$ cat src/rtl/bram_capture_ctrl_if.sv
// rtl/bram_capture_ctrl_if.sv - switch, strobe and BRAM port bundle for the capture controller
interface bram_capture_ctrl_if #(
  parameter int NB_ADDR = 11
) ();
  logic               i_start;
  logic               i_read;
  logic               i_abort;
  logic               i_sample_valid;
  logic               o_write_enable;
  logic [NB_ADDR-1:0] o_write_addr;
  logic               o_read_enable;
  logic [NB_ADDR-1:0] o_read_addr;
  logic               o_read_valid;
  logic               o_read_last;
  logic               o_full;
  logic               o_busy;
  logic [1:0]         o_state;

  // Environment side: drives switches and the sample strobe, observes the BRAM controls
  modport master (
    output i_start, i_read, i_abort, i_sample_valid,
    input  o_write_enable, o_write_addr, o_read_enable, o_read_addr,
    input  o_read_valid, o_read_last, o_full, o_busy, o_state
  );

  // Controller side
  modport slave (
    input  i_start, i_read, i_abort, i_sample_valid,
    output o_write_enable, o_write_addr, o_read_enable, o_read_addr,
    output o_read_valid, o_read_last, o_full, o_busy, o_state
  );
endinterface

$ cat src/rtl/bram_capture_ctrl.sv
// rtl/bram_capture_ctrl.sv - capture/readout sequencer for one simple dual-port BRAM buffer
module bram_capture_ctrl #(
  parameter int NB_ADDR      = 11,
  parameter int CAPTURE_LEN  = 2048,
  parameter int READ_LATENCY = 1
) (
  input  logic                  clock,
  input  logic                  i_reset,
  bram_capture_ctrl_if.slave    bus
);

  typedef enum logic [1:0] {
    IDLE    = 2'd0,
    CAPTURE = 2'd1,
    FULL    = 2'd2,
    READOUT = 2'd3
  } state_t;

  localparam logic [NB_ADDR-1:0] LAST_ADDR = NB_ADDR'(CAPTURE_LEN - 1);

  state_t                  state;
  logic [NB_ADDR-1:0]      wr_cnt;
  logic [NB_ADDR-1:0]      rd_cnt;
  logic                    full_q;
  logic                    start_d;
  logic                    read_d;
  logic                    start_p;
  logic                    read_p;
  logic [READ_LATENCY-1:0] valid_pipe;
  logic [READ_LATENCY-1:0] last_pipe;

  assign start_p = bus.i_start & ~start_d;
  assign read_p  = bus.i_read & ~read_d;

  // Switch history; reset high so a switch held through reset needs a release and re-press
  always_ff @(posedge clock or posedge i_reset) begin
    if (i_reset) begin
      start_d <= 1'b1;
      read_d  <= 1'b1;
    end else begin
      start_d <= bus.i_start;
      read_d  <= bus.i_read;
    end
  end

  // Main sequencer: abort wins over everything, start wins over read in FULL
  always_ff @(posedge clock or posedge i_reset) begin
    if (i_reset) begin
      state  <= IDLE;
      wr_cnt <= '0;
      rd_cnt <= '0;
      full_q <= 1'b0;
    end else if (bus.i_abort) begin
      state  <= IDLE;
      wr_cnt <= '0;
      rd_cnt <= '0;
      full_q <= 1'b0;
    end else begin
      case (state)
        IDLE: begin
          if (start_p) begin
            state  <= CAPTURE;
            wr_cnt <= '0;
          end
        end
        CAPTURE: begin
          if (bus.i_sample_valid) begin
            if (wr_cnt == LAST_ADDR) begin
              state  <= FULL;
              wr_cnt <= '0;
              full_q <= 1'b1;
            end else begin
              wr_cnt <= wr_cnt + 1'b1;
            end
          end
        end
        FULL: begin
          if (start_p) begin
            state  <= CAPTURE;
            wr_cnt <= '0;
            full_q <= 1'b0;
          end else if (read_p) begin
            state  <= READOUT;
            rd_cnt <= '0;
          end
        end
        READOUT: begin
          if (rd_cnt == LAST_ADDR) begin
            state  <= FULL;
            rd_cnt <= '0;
          end else begin
            rd_cnt <= rd_cnt + 1'b1;
          end
        end
        default: state <= IDLE;
      endcase
    end
  end

  // Read-side delay line matching the BRAM latency; flushed by abort
  always_ff @(posedge clock or posedge i_reset) begin
    if (i_reset) begin
      valid_pipe <= '0;
      last_pipe  <= '0;
    end else if (bus.i_abort) begin
      valid_pipe <= '0;
      last_pipe  <= '0;
    end else begin
      valid_pipe[0] <= (state == READOUT);
      last_pipe[0]  <= (state == READOUT) && (rd_cnt == LAST_ADDR);
      for (int i = 1; i < READ_LATENCY; i++) begin
        valid_pipe[i] <= valid_pipe[i-1];
        last_pipe[i]  <= last_pipe[i-1];
      end
    end
  end

  assign bus.o_write_enable = (state == CAPTURE) & bus.i_sample_valid;
  assign bus.o_write_addr   = wr_cnt;
  assign bus.o_read_enable  = (state == READOUT);
  assign bus.o_read_addr    = rd_cnt;
  assign bus.o_read_valid   = valid_pipe[READ_LATENCY-1];
  assign bus.o_read_last    = last_pipe[READ_LATENCY-1];
  assign bus.o_full         = full_q;
  assign bus.o_busy         = (state == CAPTURE) | (state == READOUT);
  assign bus.o_state        = state;

endmodule

$ cat src/flat_wrapper.sv
// flat-port wrapper written by rule: the top's interface ports become plain ports
module bram_capture_ctrl_flat 
#(
  parameter int NB_ADDR      = 11,
  parameter int CAPTURE_LEN  = 2048,
  parameter int READ_LATENCY = 1
)
  (clock, i_reset, bus_i_start, bus_i_read, bus_i_abort, bus_i_sample_valid, bus_o_write_enable, bus_o_write_addr, bus_o_read_enable, bus_o_read_addr, bus_o_read_valid, bus_o_read_last, bus_o_full, bus_o_busy, bus_o_state);
  bram_capture_ctrl_if #(.NB_ADDR(NB_ADDR)) bus_i ();
  input  logic clock;
  input  logic i_reset;
  input wire logic [$bits(bus_i.i_start)-1:0] bus_i_start;
  input wire logic [$bits(bus_i.i_read)-1:0] bus_i_read;
  input wire logic [$bits(bus_i.i_abort)-1:0] bus_i_abort;
  input wire logic [$bits(bus_i.i_sample_valid)-1:0] bus_i_sample_valid;
  output wire logic [$bits(bus_i.o_write_enable)-1:0] bus_o_write_enable;
  output wire logic [$bits(bus_i.o_write_addr)-1:0] bus_o_write_addr;
  output wire logic [$bits(bus_i.o_read_enable)-1:0] bus_o_read_enable;
  output wire logic [$bits(bus_i.o_read_addr)-1:0] bus_o_read_addr;
  output wire logic [$bits(bus_i.o_read_valid)-1:0] bus_o_read_valid;
  output wire logic [$bits(bus_i.o_read_last)-1:0] bus_o_read_last;
  output wire logic [$bits(bus_i.o_full)-1:0] bus_o_full;
  output wire logic [$bits(bus_i.o_busy)-1:0] bus_o_busy;
  output wire logic [$bits(bus_i.o_state)-1:0] bus_o_state;
  assign bus_i.i_start = bus_i_start;
  assign bus_i.i_read = bus_i_read;
  assign bus_i.i_abort = bus_i_abort;
  assign bus_i.i_sample_valid = bus_i_sample_valid;
  assign bus_o_write_enable = bus_i.o_write_enable;
  assign bus_o_write_addr = bus_i.o_write_addr;
  assign bus_o_read_enable = bus_i.o_read_enable;
  assign bus_o_read_addr = bus_i.o_read_addr;
  assign bus_o_read_valid = bus_i.o_read_valid;
  assign bus_o_read_last = bus_i.o_read_last;
  assign bus_o_full = bus_i.o_full;
  assign bus_o_busy = bus_i.o_busy;
  assign bus_o_state = bus_i.o_state;
  bram_capture_ctrl #(.NB_ADDR(NB_ADDR), .CAPTURE_LEN(CAPTURE_LEN), .READ_LATENCY(READ_LATENCY)) u_core (.clock(clock), .i_reset(i_reset), .bus(bus_i));
endmodule
$ cat config.mk
export PLATFORM = ihp-sg13g2
export DESIGN_NAME = bram_capture_ctrl_flat
export DESIGN_NICKNAME = d
export VERILOG_FILES = /design/src/rtl/bram_capture_ctrl_if.sv /design/src/rtl/bram_capture_ctrl.sv /design/src/flat_wrapper.sv
export SDC_FILE = /design/constraint.sdc
export NUM_CORES = 1
export LEC_CHECK = 0
export BUFFER_PORTS_ARGS = -buffer_cell sg13g2_buf_2
export CORE_ASPECT_RATIO = 1.25
export CORE_MARGIN = 22
export CORE_UTILIZATION = 54
export CTS_CLUSTER_DIAMETER = 120
export DETAILED_ROUTE_END_ITERATION = 12
export PLACE_DENSITY = 0.81
export SYNTH_ARGS = -nofsm -noshare
export SYNTH_HDL_FRONTEND = slang
export SYNTH_SLANG_ARGS = --single-unit
$ cat constraint.sdc
create_clock -name clock -period 1.5 [get_ports clock]
set_clock_uncertainty 0.1 [all_clocks]
set_input_delay 0 -clock clock [delete_from_list [all_inputs] [get_ports clock]]
set_output_delay 0 -clock clock [all_outputs]
set_load 0.05 [all_outputs]
==> impl_results.md, run 1 <==
* Post-detailed-route DRC marker count at 0
* Via density per instance at 6.05
* Total wirelength of the detailed-routed design at 5260 um
* First-pass detailed-route iteration total at 4
* CTS tree: built
* Final Hold Violating Endpoints at 0
* Height of the die at 123 um
* Syn. warnings at 1
* All-Layer GR Usage at 5.88%
* Required @ worst endpoint at 1.47 ns
* # H-tree levels at 3
* Static leakage power at 110 nW
* Number of cells produced by synthesis at 160
* Type of destination of the critical path: register
* Wire per inst at 23.9 um
* Initial core utilization at 56.6%
* Largest cells by area after synthesis: sg13g2_dfrbpq_1 (53%), sg13g2_nor2_1 (4.6%), sg13g2_xnor2_1 (4.3%)
* Antenna violations before repair at 0
* Number of clock sinks seen by CTS at 29
* Setup fix buffers added after clock tree synthesis at 0
* Number of nets with antenna violations after detailed routing at 0
* Synthesized netlist net count at 166
* Classification of the worst-slack hold path: primary input to register
* Number of global-route vias before repair at 1337
* Standard cell area after detailed placement at 3040 um^2
* Min cycle time layout at 1.32 ns
* Arrival time of data at the critical path endpoint at 1.29 ns
* Post-synth top area share at 53.2%
* Placeable core area at 4720 um^2
* Buffer depth of the longest clock path at 2
* Slew at the pin with the worst max-slew slack at 0.377 ns
* Area growth syn-to-layout at 22.6%
* Die ar. at 13100 um^2
* Net count, final at 225
* Via count at 1330
* Clock slew at the register clock pins of the worst setup and hold paths at 0.04 ns
* Commonest cells post-synth: sg13g2_dfrbpq_1 (29), sg13g2_nor2_1 (17), sg13g2_inv_1 (15)
* MaxCap Viol Count at 0
* Status: completed
* Library cell with the largest summed area after synthesis: sg13g2_dfrbpq_1
* Placed wire-length estimate at 4030 um
* Horizontal die dimension at 107 um
* Later-pin clock latency in the skew report at 0.21 ns
* Flops & latches, synth at 29
* First DRT Iteration DRCs at 93
* Final std cell area, no fill at 3270 um^2
* Wire length of the first global-routing pass at 8410 um
* Cell Rows at 20
* Routability cong. at 0.509
* Most frequent cell after synthesis: sg13g2_dfrbpq_1
* Number of antenna repair diodes at 0
* Final core utilization at 69.4%
* Number of cells traversed by the worst register-to-register path at 4
* Kind of start point of the critical path: register
* Overflow left after global routing at 0
* PostCTS Resize Cnt at 0
* Root buffer cell: sg13g2_buf_4
* Avg Synthesized Cell Area at 16.7 um^2
* Number of max-fanout violations in the final report at 0
* Category of the critical setup timing path: register to register
* Synth unique cells at 27
* Number of buffers created by CTS at 9
* Relative slew margins at 84.9%
* Max-slew violation total from the final report at 0
* Number of tapcells at 0
* Most used flip-flop cell after synthesis: sg13g2_dfrbpq_1
* # setup viols final at 0
* Total Negative Setup Slacks at 0 ns
* Number of buffer cells added on primary ports at 35
* Part of the Yosys area used for sequential elements at 53.2%
* Unrepaired setup endpoints after global routing: false
* Pin count of the biggest net entering global routing at 9
* Largest fanout on the critical path at 5
* IO Pins at 36
* Fraction of final layout cells with drive strength greater than 1 at 20.9%
* Fin crit share at 88.1%
* Hold Path Depth at 3
* Fmax at 0.756 GHz
* Power per cell area at 469 nW/um^2
* Post-synthesis instance area at 2670 um^2
* VDD IR-drop max at 2.90 mV
==> area by class of cell <==
| cell class | instances | area (um^2) |
|---|---|---|
| multi-input cells | 112 | 1140 |
| flip-flops and latches | 29 | 1420 |
| fillers | 221 | 1440 |
| repair buffers | 52 | 486 |
| clock buffers | 9 | 131 |
| inverters | 15 | 81.6 |
| clock inverters | 3 | 16.3 |
==> layer usage <==
metal   track usage [%]  routed length [um]  vias to the layer above  part of all wire (%)
Metal5                0                   0                        -                     0
Metal4                0                 165                        0                   3.1
Metal3             8.38                2140                       33                    41
Metal2             15.9                2950                      597                    56
Metal1                -                   -                      700                     -
==> worst paths after layout <==
kind,start,endpoint,slack [ns]
worst max-delay path,u_core.bus.o_write_addr[5]$_DFFE_PP0P_,u_core.bus.o_full$_DFFE_PP0P_,0.18
worst min-delay path,bus_i_read,u_core.read_d$_DFF_PP1_,0.16
worst max register to register,u_core.bus.o_write_addr[5]$_DFFE_PP0P_,u_core.bus.o_full$_DFFE_PP0P_,0.18
worst min register to register,u_core.bus.o_full$_DFFE_PP0P_,u_core.bus.o_full$_DFFE_PP0P_,0.22
max in group asynchronous,i_reset,u_core.bus.o_read_addr[7]$_DFFE_PP0P_,0.60
min in group asynchronous,i_reset,u_core.bus.o_write_addr[5]$_DFFE_PP0P_,0.41
==> what timing repair did <==
item | 4_1_cts | 5_1_grt
hold endpoints to repair | 10 | 0
hold buffers | 5 | 0
setup endpoints to repair | 0 | 0
==> flip-flops by register name, indices dropped and copies added (netlist names) <==
signal / flops
u_core.bus.o_read_addr: 11
u_core.bus.o_write_addr: 11
u_core.bus.o_state: 2
u_core.bus.o_full: 1
u_core.bus.o_read_last: 1
u_core.bus.o_read_valid: 1
u_core.read_d: 1
u_core.start_d: 1
==> worst max-delay path: stages, from the launching register on <==
cell and delay, ns:
sg13g2_dfrbpq_1 0.22, sg13g2_nand4_1 0.27, sg13g2_nor4_2 0.26, sg13g2_nand3_1 0.16
sg13g2_a221oi_1 0.16
==> per-stage QoR <==
step | cells | hold slack, ns | setup slack, ns | power (mW)
finish | 220 | 0.161 | 0.178 | 1.54
global route | 220 | 0.154 | 0.0562 | 1.58
CTS | 220 | 0.154 | 0.177 | 1.54
detailed placement | 203 | 0.0180 | 0.176 | 1.12
global placement | 203 | 0.0183 | 0.275 | 1.12
floorplan | 160 | -0.0492 | 0.155 | 1.10
==> where the power goes <==
part	internal [mW]	total [mW]	switching, mW
registers	1.05	1.05	0.00303
clock network	0.225	0.414	0.189
logic	0.0237	0.0701	0.0464
total	1.30	1.54	0.239
==> cell families after synthesis <==
kind of cell           Yosys count  share of synthesized area [%]
AND/OR/NAND/NOR                 77                           27.5
flip-flops                      29                           53.2
AO/OA/AOI/OAI                   24                           8.70
buffers and inverters           19                           4.21
XOR/XNOR                         8                           4.35
multiplexers                     3                           2.04
==> cells in the final DEF (no fill, tap or decap) <==
cell type,instances
sg13g2_mux2_1,3
sg13g2_nor2_1,17
sg13g2_and4_1,4
sg13g2_nand2b_1,5
sg13g2_or4_1,1
sg13g2_buf_1,12
sg13g2_a21oi_1,9
sg13g2_a221oi_1,2
sg13g2_nand3_1,9
sg13g2_and2_1,3
sg13g2_nor4_1,4
sg13g2_buf_4,9
sg13g2_o21ai_1,12
sg13g2_nor2b_1,2
sg13g2_buf_2,35
sg13g2_or2_1,1
sg13g2_nor3_1,6
sg13g2_inv_1,18
sg13g2_nand3b_1,3
sg13g2_nand4_1,6
sg13g2_xnor2_1,8
sg13g2_a21o_1,1
sg13g2_dfrbpq_1,29
sg13g2_nor2_2,1
sg13g2_nor4_2,1
sg13g2_dlygate4sd3_1,5
sg13g2_or3_1,2
sg13g2_and3_1,2
sg13g2_nand2_1,10
Power figures use the tool's default switching activity.
==> inputs of run 2 (changes only) <==
--- a/config.mk
+++ b/config.mk
@@ -8,10 +8,12 @@
 export BUFFER_PORTS_ARGS = -buffer_cell sg13g2_buf_2
 export CORE_ASPECT_RATIO = 1.25
 export CORE_MARGIN = 22
-export CORE_UTILIZATION = 54
+export CORE_UTILIZATION = 55
+export CTS_BUF_LIST = sg13g2_buf_8
 export CTS_CLUSTER_DIAMETER = 120
 export DETAILED_ROUTE_END_ITERATION = 12
-export PLACE_DENSITY = 0.81
+export PLACE_DENSITY = 0.82
+export SKIP_CTS_REPAIR_TIMING = 1
 export SYNTH_ARGS = -nofsm -noshare
 export SYNTH_HDL_FRONTEND = slang
 export SYNTH_SLANG_ARGS = --single-unit
==> impl_results.md, run 2 (synthesis gave the netlist of run 1 again) <==
* Worst setup path start: bus_i_read (was u_core.bus.o_write_addr[5]$_DFFE_PP0P_)
* Fin crit share at 88.8% (was 88.1%)
* Placeable core area at 4680 um^2 (was 4720 um^2)
* Wire length of the first global-routing pass at 8590 um (was 8410 um)
* Static leakage power at 101 nW (was 110 nW)
* # setup viols final at 0 (unchanged)
* Initial core utilization at 57.1% (was 56.6%)
* Cell internal power dissipation at 1.52 mW (was 1.30 mW)
* Fmax at 0.751 GHz (was 0.756 GHz)
* MaxCap Viol Count at 0 (unchanged)
* Worst setup path endpoint: u_core.bus.o_read_addr[9]$_DFFE_PP0P_ (was u_core.bus.o_full$_DFFE_PP0P_)
* VDD IR-drop max at 2.95 mV (was 2.90 mV)
* All-Layer GR Usage at 6.32% (was 5.88%)
* Fraction of power spent switching nets at 14.8% (was 15.5%)
* Number of cells traversed by the worst register-to-register path at 4 (unchanged)
* Worst R2R Start: u_core.bus.o_write_addr[5]$_DFFE_PP0P_ (unchanged)
* Relative slew margins at 87.4% (was 84.9%)
* Largest fanout on the critical path at 6 (was 5)
* Routability cong. at 0.519 (was 0.509)
* Part of the total power dissipated in the clock network at 37.0% (was 27.0%)
* Critical-path cell list: dlygate4sd3_1, buf_2, and3_1, a221oi_1, buf_1, o21ai_1, a21oi_1 (was nand4_1, nor4_2, nand3_1, a221oi_1)
* Gate power share at 3.9% (was 4.6%)
* Number of max-fanout violations in the final report at 0 (unchanged)
* Antenna violations before repair at 0 (unchanged)
* Pin count of the biggest net entering global routing at 9 (unchanged)
* First-pass detailed-route iteration total at 4 (unchanged)
* Most frequent standard cell in the layout excluding fill and tap cells: sg13g2_buf_2 (unchanged)
* Highest-count cells in the layout ignoring fill and taps: sg13g2_buf_2 (35), sg13g2_dfrbpq_1 (29), sg13g2_inv_1 (18), sg13g2_nor2_1 (17) (unchanged)
* Slew at the pin with the worst max-slew slack at 0.315 ns (was 0.377 ns)
* Net count, final at 224 (was 225)
* Power per cell area at 534 nW/um^2 (was 469 nW/um^2)
* Root buffer cell: sg13g2_buf_8 (was sg13g2_buf_4)
* IO Pins at 36 (unchanged)
* Reg2Reg Setup Slack at 0.18 ns (about the same)
* Flop pwr share at 59.2% (was 68.5%)
* Placed cells at 203 (unchanged)
* First DRT Iteration DRCs at 71 (was 93)
* Horizontal die dimension at 106 um (was 107 um)
* Fraction of final layout cells with drive strength greater than 1 at 21.0% (was 20.9%)
* Capture point of the worst reg-to-reg path: u_core.bus.o_full$_DFFE_PP0P_ (unchanged)
* Total wirelength of the detailed-routed design at 5440 um (was 5260 um)
* Later-pin clock latency in the skew report at 0.16 ns (was 0.21 ns)
* Non-Filler Instances at 219 (was 220)
* # H-tree levels at 3 (unchanged)
* Number of buffer cells added on primary ports at 35 (unchanged)
* Area growth syn-to-layout at 25.0% (was 22.6%)
* Total Negative Setup Slacks at 0 ns (unchanged)
* Net Sw Power at 0.264 mW (was 0.239 mW)
* CTS tree: built (unchanged)
* Clock slew at the register clock pins of the worst setup and hold paths at 0.02 ns (was 0.04 ns)
* Type of destination of the critical path: register (unchanged)
* Placed wire-length estimate at 4240 um (was 4030 um)
* Wire per inst at 24.8 um (was 23.9 um)
* Required @ worst endpoint at 1.43 ns (was 1.47 ns)
* Number of global-route vias before repair at 1363 (was 1337)
* Via density per instance at 6.19 (was 6.05)
* Post-detailed-route DRC marker count at 0 (unchanged)
* Status: completed (unchanged)
* Arrival time of data at the critical path endpoint at 1.26 ns (was 1.29 ns)
* Min cycle time layout at 1.33 ns (was 1.32 ns)
* Final Hold Violating Endpoints at 0 (unchanged)
* Cell Rows at 20 (unchanged)
* Number of clock sinks seen by CTS at 29 (unchanged)
* Number of buffers created by CTS at 9 (unchanged)
* Category of the critical setup timing path: primary input to register (was register to register)
* Classification of the worst-slack hold path: primary input to asynchronous set/reset pin (was primary input to register)
* Overflow left after global routing at 0 (unchanged)
* Max-slew violation total from the final report at 0 (unchanged)
* Critical-path cell with the highest stage delay: sg13g2_dlygate4sd3_1 (was sg13g2_nand4_1)
* Number of antenna repair diodes at 0 (unchanged)
* Kind of start point of the critical path: primary input (was register)
* Unrepaired setup endpoints after global routing: false (unchanged)
* Number of tapcells at 0 (unchanged)
* Number of nets with antenna violations after detailed routing at 0 (unchanged)
* Via count at 1356 (was 1330)
* Buffer depth of the longest clock path at 2 (unchanged)
* Die ar. at 13000 um^2 (was 13100 um^2)
* Height of the die at 122 um (was 123 um)
* Total of fill cells in the finished design at 231 (was 221)
* Largest stage delay on the critical path at 0.36 ns (was 0.27 ns)
[run 2: changes by cell type in the layout (fill, tap and decap cells not counted), sizes merged]
cell	change
dlygate4sd3	-1
[run 2: metal layers]
metal | GRT usage, % | wire length (um)
Metal2 | 17.7 | 2960
Metal3 | 8.70 | 2230
Metal4 | 0.156 | 246
Metal5 | 0 | 0
[run 2: per-stage QoR]
stage	power (mW)	util [%]	area (um^2)	hold slack, ns	setup slack, ns
2_1_floorplan	1.10	-	2670	-0.0492	0.155
3_3_place_gp	1.12	65.0	3040	0.0186	0.269
3_5_place_dp	1.13	65.0	3040	0.0220	0.198
4_1_cts	1.79	69.9	3270	-0.155	0.188
5_1_grt	1.84	71.3	3340	0.0875	0.0749
6_report	1.78	71.3	3340	0.0667	0.169
[run 2: worst max-delay path: cells and delay by family]
kind | cells | cell delay [ns]
and+or+nand+nor | 1 | 0.11
buffers and inverters | 3 | 0.65
AOI/OAI and AO/OA | 3 | 0.51
[run 2: cell type report]
type	count	area, um^2	area share (%)
Multi-Input combinational cell	112	1140	34.1
Sequential cell	29	1420	42.6
Inverter	15	81.6	2.45
Timing Repair Buffer	51	470	14.1
Clock buffer	9	212	6.36
Clock inverter	3	16.3	0.489
[run 2: how the worst min path moves through the flow]
stage | startpoint | endpoint | slack, ns | cells past startpoint
after global placement | bus_i_read | u_core.read_d$_DFF_PP1_ | 0.02 | 2
after CTS | bus_i_read | u_core.read_d$_DFF_PP1_ | -0.15 | 2
after global routing | i_reset | u_core.bus.o_write_addr[4]$_DFFE_PP0P_ | 0.09 | 2
after detailed placement | bus_i_read | u_core.read_d$_DFF_PP1_ | 0.02 | 2
after floorplan | bus_i_read | u_core.read_d$_DFF_PP1_ | -0.05 | 1
final | i_reset | u_core.bus.o_read_addr[2]$_DFFE_PP0P_ | 0.07 | 2
[run 2: power groups by stage]
stage / clock (mW) / combinational [mW] / sequential, mW
global route: 0.707 / 0.0752 / 1.05
floorplan: 0 / 0.0330 / 1.07
global placement: 0 / 0.0603 / 1.06
CTS: 0.672 / 0.0632 / 1.05
detailed placement: 0 / 0.0631 / 1.06
finish: 0.659 / 0.0687 / 1.05
==> inputs of run 3 (changes only) <==
--- a/config.mk
+++ b/config.mk
@@ -7,12 +7,12 @@
 export LEC_CHECK = 0
 export BUFFER_PORTS_ARGS = -buffer_cell sg13g2_buf_2
 export CORE_ASPECT_RATIO = 1.25
-export CORE_MARGIN = 22
+export CORE_MARGIN = 20
 export CORE_UTILIZATION = 55
 export CTS_BUF_LIST = sg13g2_buf_8
 export CTS_CLUSTER_DIAMETER = 120
 export DETAILED_ROUTE_END_ITERATION = 12
-export PLACE_DENSITY = 0.82
+export PLACE_DENSITY = 0.78
 export SKIP_CTS_REPAIR_TIMING = 1
 export SYNTH_ARGS = -nofsm -noshare
 export SYNTH_HDL_FRONTEND = slang
==> impl_results.md, run 3 (synthesis gave the netlist of run 1 again) <==
* Status: completed (unchanged)
* Length of routed wiring on Metal2 at 2780 um (was 2960 um)
* Number of clock sinks seen by CTS at 29 (unchanged)
* Via count at 1345 (was 1356)
* Post-detailed-route DRC marker count at 0 (unchanged)
* Worst R2R Start: u_core.bus.o_state[1]$_DFFE_PP0P_ (was u_core.bus.o_write_addr[5]$_DFFE_PP0P_)
* Flop pwr share at 58.8% (was 59.2%)
* Category of the critical setup timing path: register to register (was primary input to register)
* Arrival time of data at the critical path endpoint at 1.32 ns (was 1.26 ns)
* Fmax at 0.725 GHz (was 0.751 GHz)
* Final Hold Violating Endpoints at 0 (unchanged)
* # H-tree levels at 3 (unchanged)
* Capture point of the worst reg-to-reg path: u_core.bus.o_read_addr[6]$_DFFE_PP0P_ (was u_core.bus.o_full$_DFFE_PP0P_)
* Metal4 routed wirelength at 217 um (was 246 um)
* Horizontal die dimension at 102 um (was 106 um)
* Critical-path cell list: and3_1, a221oi_1, buf_1, or3_1, a21oi_1 (was dlygate4sd3_1, buf_2, and3_1, a221oi_1, buf_1, o21ai_1, a21oi_1)
* Routability cong. at 0.511 (was 0.519)
* Wire length of the first global-routing pass at 8010 um (was 8590 um)
* First DRT Iteration DRCs at 98 (was 71)
* Die ar. at 12100 um^2 (was 13000 um^2)
* CTS tree: built (unchanged)
* All-Layer GR Usage at 6.12% (was 6.32%)
* Later-pin clock latency in the skew report at 0.16 ns (about the same)
* Root buffer cell: sg13g2_buf_8 (unchanged)
* Fin crit share at 92.0% (was 88.8%)
* Via density per instance at 6.17 (was 6.19)
* Wire per inst at 23.3 um (was 24.8 um)
* Highest-count cells in the layout ignoring fill and taps: sg13g2_buf_2 (35), sg13g2_dfrbpq_1 (29), sg13g2_inv_1 (18), sg13g2_nor2_1 (17), sg13g2_o21ai_1 (12) (was sg13g2_buf_2 (35), sg13g2_dfrbpq_1 (29), sg13g2_inv_1 (18), sg13g2_nor2_1 (17))
* Overflow left after global routing at 0 (unchanged)
* Combined flip-flop and latch cell area at 1420 um^2 (unchanged)
* Pin count of the biggest net entering global routing at 9 (unchanged)
* Placeable core area at 4450 um^2 (was 4680 um^2)
* Number of cells traversed by the worst register-to-register path at 5 (was 4)
* Classification of the worst-slack hold path: primary input to asynchronous set/reset pin (unchanged)
* Overall Power at 1.79 mW (was 1.78 mW)
* Buffer depth of the longest clock path at 2 (unchanged)
* Number of buffer cells added on primary ports at 35 (unchanged)
* Total wirelength of the detailed-routed design at 5080 um (was 5440 um)
* Area growth syn-to-layout at 24.7% (was 25.0%)
* Combined area of the multi-input logic cells at 1140 um^2 (unchanged)
* # setup viols final at 0 (unchanged)
* Number of tapcells at 0 (unchanged)
* Metal3 wire length at 2080 um (was 2230 um)
* Fraction of power spent switching nets at 15.4% (was 14.8%)
* Placed wire-length estimate at 3910 um (was 4240 um)
* Kind of start point of the critical path: register (was primary input)
* First-pass detailed-route iteration total at 4 (unchanged)
* Initial core utilization at 60.1% (was 57.1%)
* Slew at the pin with the worst max-slew slack at 0.436 ns (was 0.315 ns)
* Fraction of final layout cells with drive strength greater than 1 at 21.1% (was 21.0%)
* Number of global-route vias before repair at 1337 (was 1363)
* Static leakage power at 90.6 nW (was 101 nW)
* Reg2Reg Setup Slack at 0.12 ns (was 0.18 ns)
* IO Pins at 36 (unchanged)
* Worst path buffer plus inverter count at 1 (was 3)
* MaxCap Viol Count at 0 (unchanged)
* Part of the total power dissipated in the clock network at 37.4% (was 37.0%)
* Height of the die at 118 um (was 122 um)
* Power per cell area at 539 nW/um^2 (was 534 nW/um^2)
* Total of fill cells in the finished design at 199 (was 231)
* Net count, final at 223 (was 224)
* Number of max-fanout violations in the final report at 0 (unchanged)
* Number of buffers created by CTS at 9 (unchanged)
* Cell Rows at 19 (was 20)
* Critical-path cell with the highest stage delay: sg13g2_a221oi_1 (was sg13g2_dlygate4sd3_1)
* Gate power share at 3.8% (was 3.9%)
* Net Sw Power at 0.276 mW (was 0.264 mW)
* Unrepaired setup endpoints after global routing: false (unchanged)
* Largest stage delay on the critical path at 0.38 ns (was 0.36 ns)
* Largest fanout on the critical path at 8 (was 6)
* Total Negative Setup Slacks at 0 ns (unchanged)
* VDD IR-drop max at 4.26 mV (was 2.95 mV)
* Type of destination of the critical path: register (unchanged)
* Crit path max-delay family: compound AO/OA/AOI/OAI gates (was buffers and inverters)
* Number of antenna repair diodes at 0 (unchanged)
* Min cycle time layout at 1.38 ns (was 1.33 ns)
* Number of nets with antenna violations after detailed routing at 0 (unchanged)
* Max-slew violation total from the final report at 0 (unchanged)
* Clock slew at the register clock pins of the worst setup and hold paths at 0.03 ns (was 0.02 ns)
* Required @ worst endpoint at 1.44 ns (was 1.43 ns)
* Antenna violations before repair at 0 (unchanged)
* Most frequent standard cell in the layout excluding fill and tap cells: sg13g2_buf_2 (unchanged)
* Cell internal power dissipation at 1.52 mW (about the same)
* Relative slew margins at 82.6% (was 87.4%)
## run 3: through the flow
stage          util [%]  hold slack (ns)  setup WS (ns)  std cells  cell area, um^2
6_report           74.9           0.0354          0.120        218             3330
5_1_grt            74.9           0.0425        0.00929        218             3330
4_1_cts            73.4           -0.151          0.131        214             3270
3_5_place_dp       68.3           0.0252          0.123        202             3040
3_3_place_gp       68.3           0.0237          0.197        202             3040
2_1_floorplan         -          -0.0492          0.155        160             2670
## run 3: how the worst max path moves through the flow
stage	startpoint	to	slack, ns	depth (start not counted)
floorplan	u_core.bus.o_write_addr[5]$_DFFE_PP0P_	u_core.bus.o_full$_DFFE_PP0P_	0.15	4
global placement	u_core.bus.o_state[1]$_DFFE_PP0P_	u_core.bus.o_read_addr[6]$_DFFE_PP0P_	0.20	5
finish	u_core.bus.o_state[1]$_DFFE_PP0P_	u_core.bus.o_read_addr[6]$_DFFE_PP0P_	0.12	5
CTS	u_core.bus.o_state[1]$_DFFE_PP0P_	u_core.bus.o_read_addr[6]$_DFFE_PP0P_	0.13	5
global route	u_core.bus.o_state[1]$_DFFE_PP0P_	u_core.bus.o_read_addr[4]$_DFFE_PP0P_	0.009	5
detailed placement	u_core.bus.o_state[1]$_DFFE_PP0P_	u_core.bus.o_read_addr[6]$_DFFE_PP0P_	0.12	5
## run 3: cell type report
cell class	instances	area share, %
Sequential cell	29	42.6
Multi-Input combinational cell	112	34.2
Timing Repair Buffer	50	13.9
Clock buffer	9	6.37
Inverter	15	2.45
Clock inverter	3	0.490
## run 3: power by group through the flow
stage / clock network (mW) / registers, mW / logic (mW)
floorplan: 0 / 1.07 / 0.0330
global placement: 0 / 1.06 / 0.0604
detailed placement: 0 / 1.06 / 0.0626
CTS: 0.683 / 1.05 / 0.0624
global route: 0.708 / 1.05 / 0.0753
finish: 0.672 / 1.05 / 0.0686
## run 3: per-layer routing
layer / track usage (%) / part of all wire [%]
Metal2: 16.4 / 55
Metal3: 9.11 / 41
Metal4: 0 / 4.3
Metal5: 0 / 0
## run 3: worst register-to-register path: stages, from the launching register on
cell and delay [ns]:
sg13g2_dfrbpq_1 0.22, sg13g2_and3_1 0.13, sg13g2_a221oi_1 0.38, sg13g2_buf_1 0.26, sg13g2_or3_1 0.13, sg13g2_a21oi_1 0.05
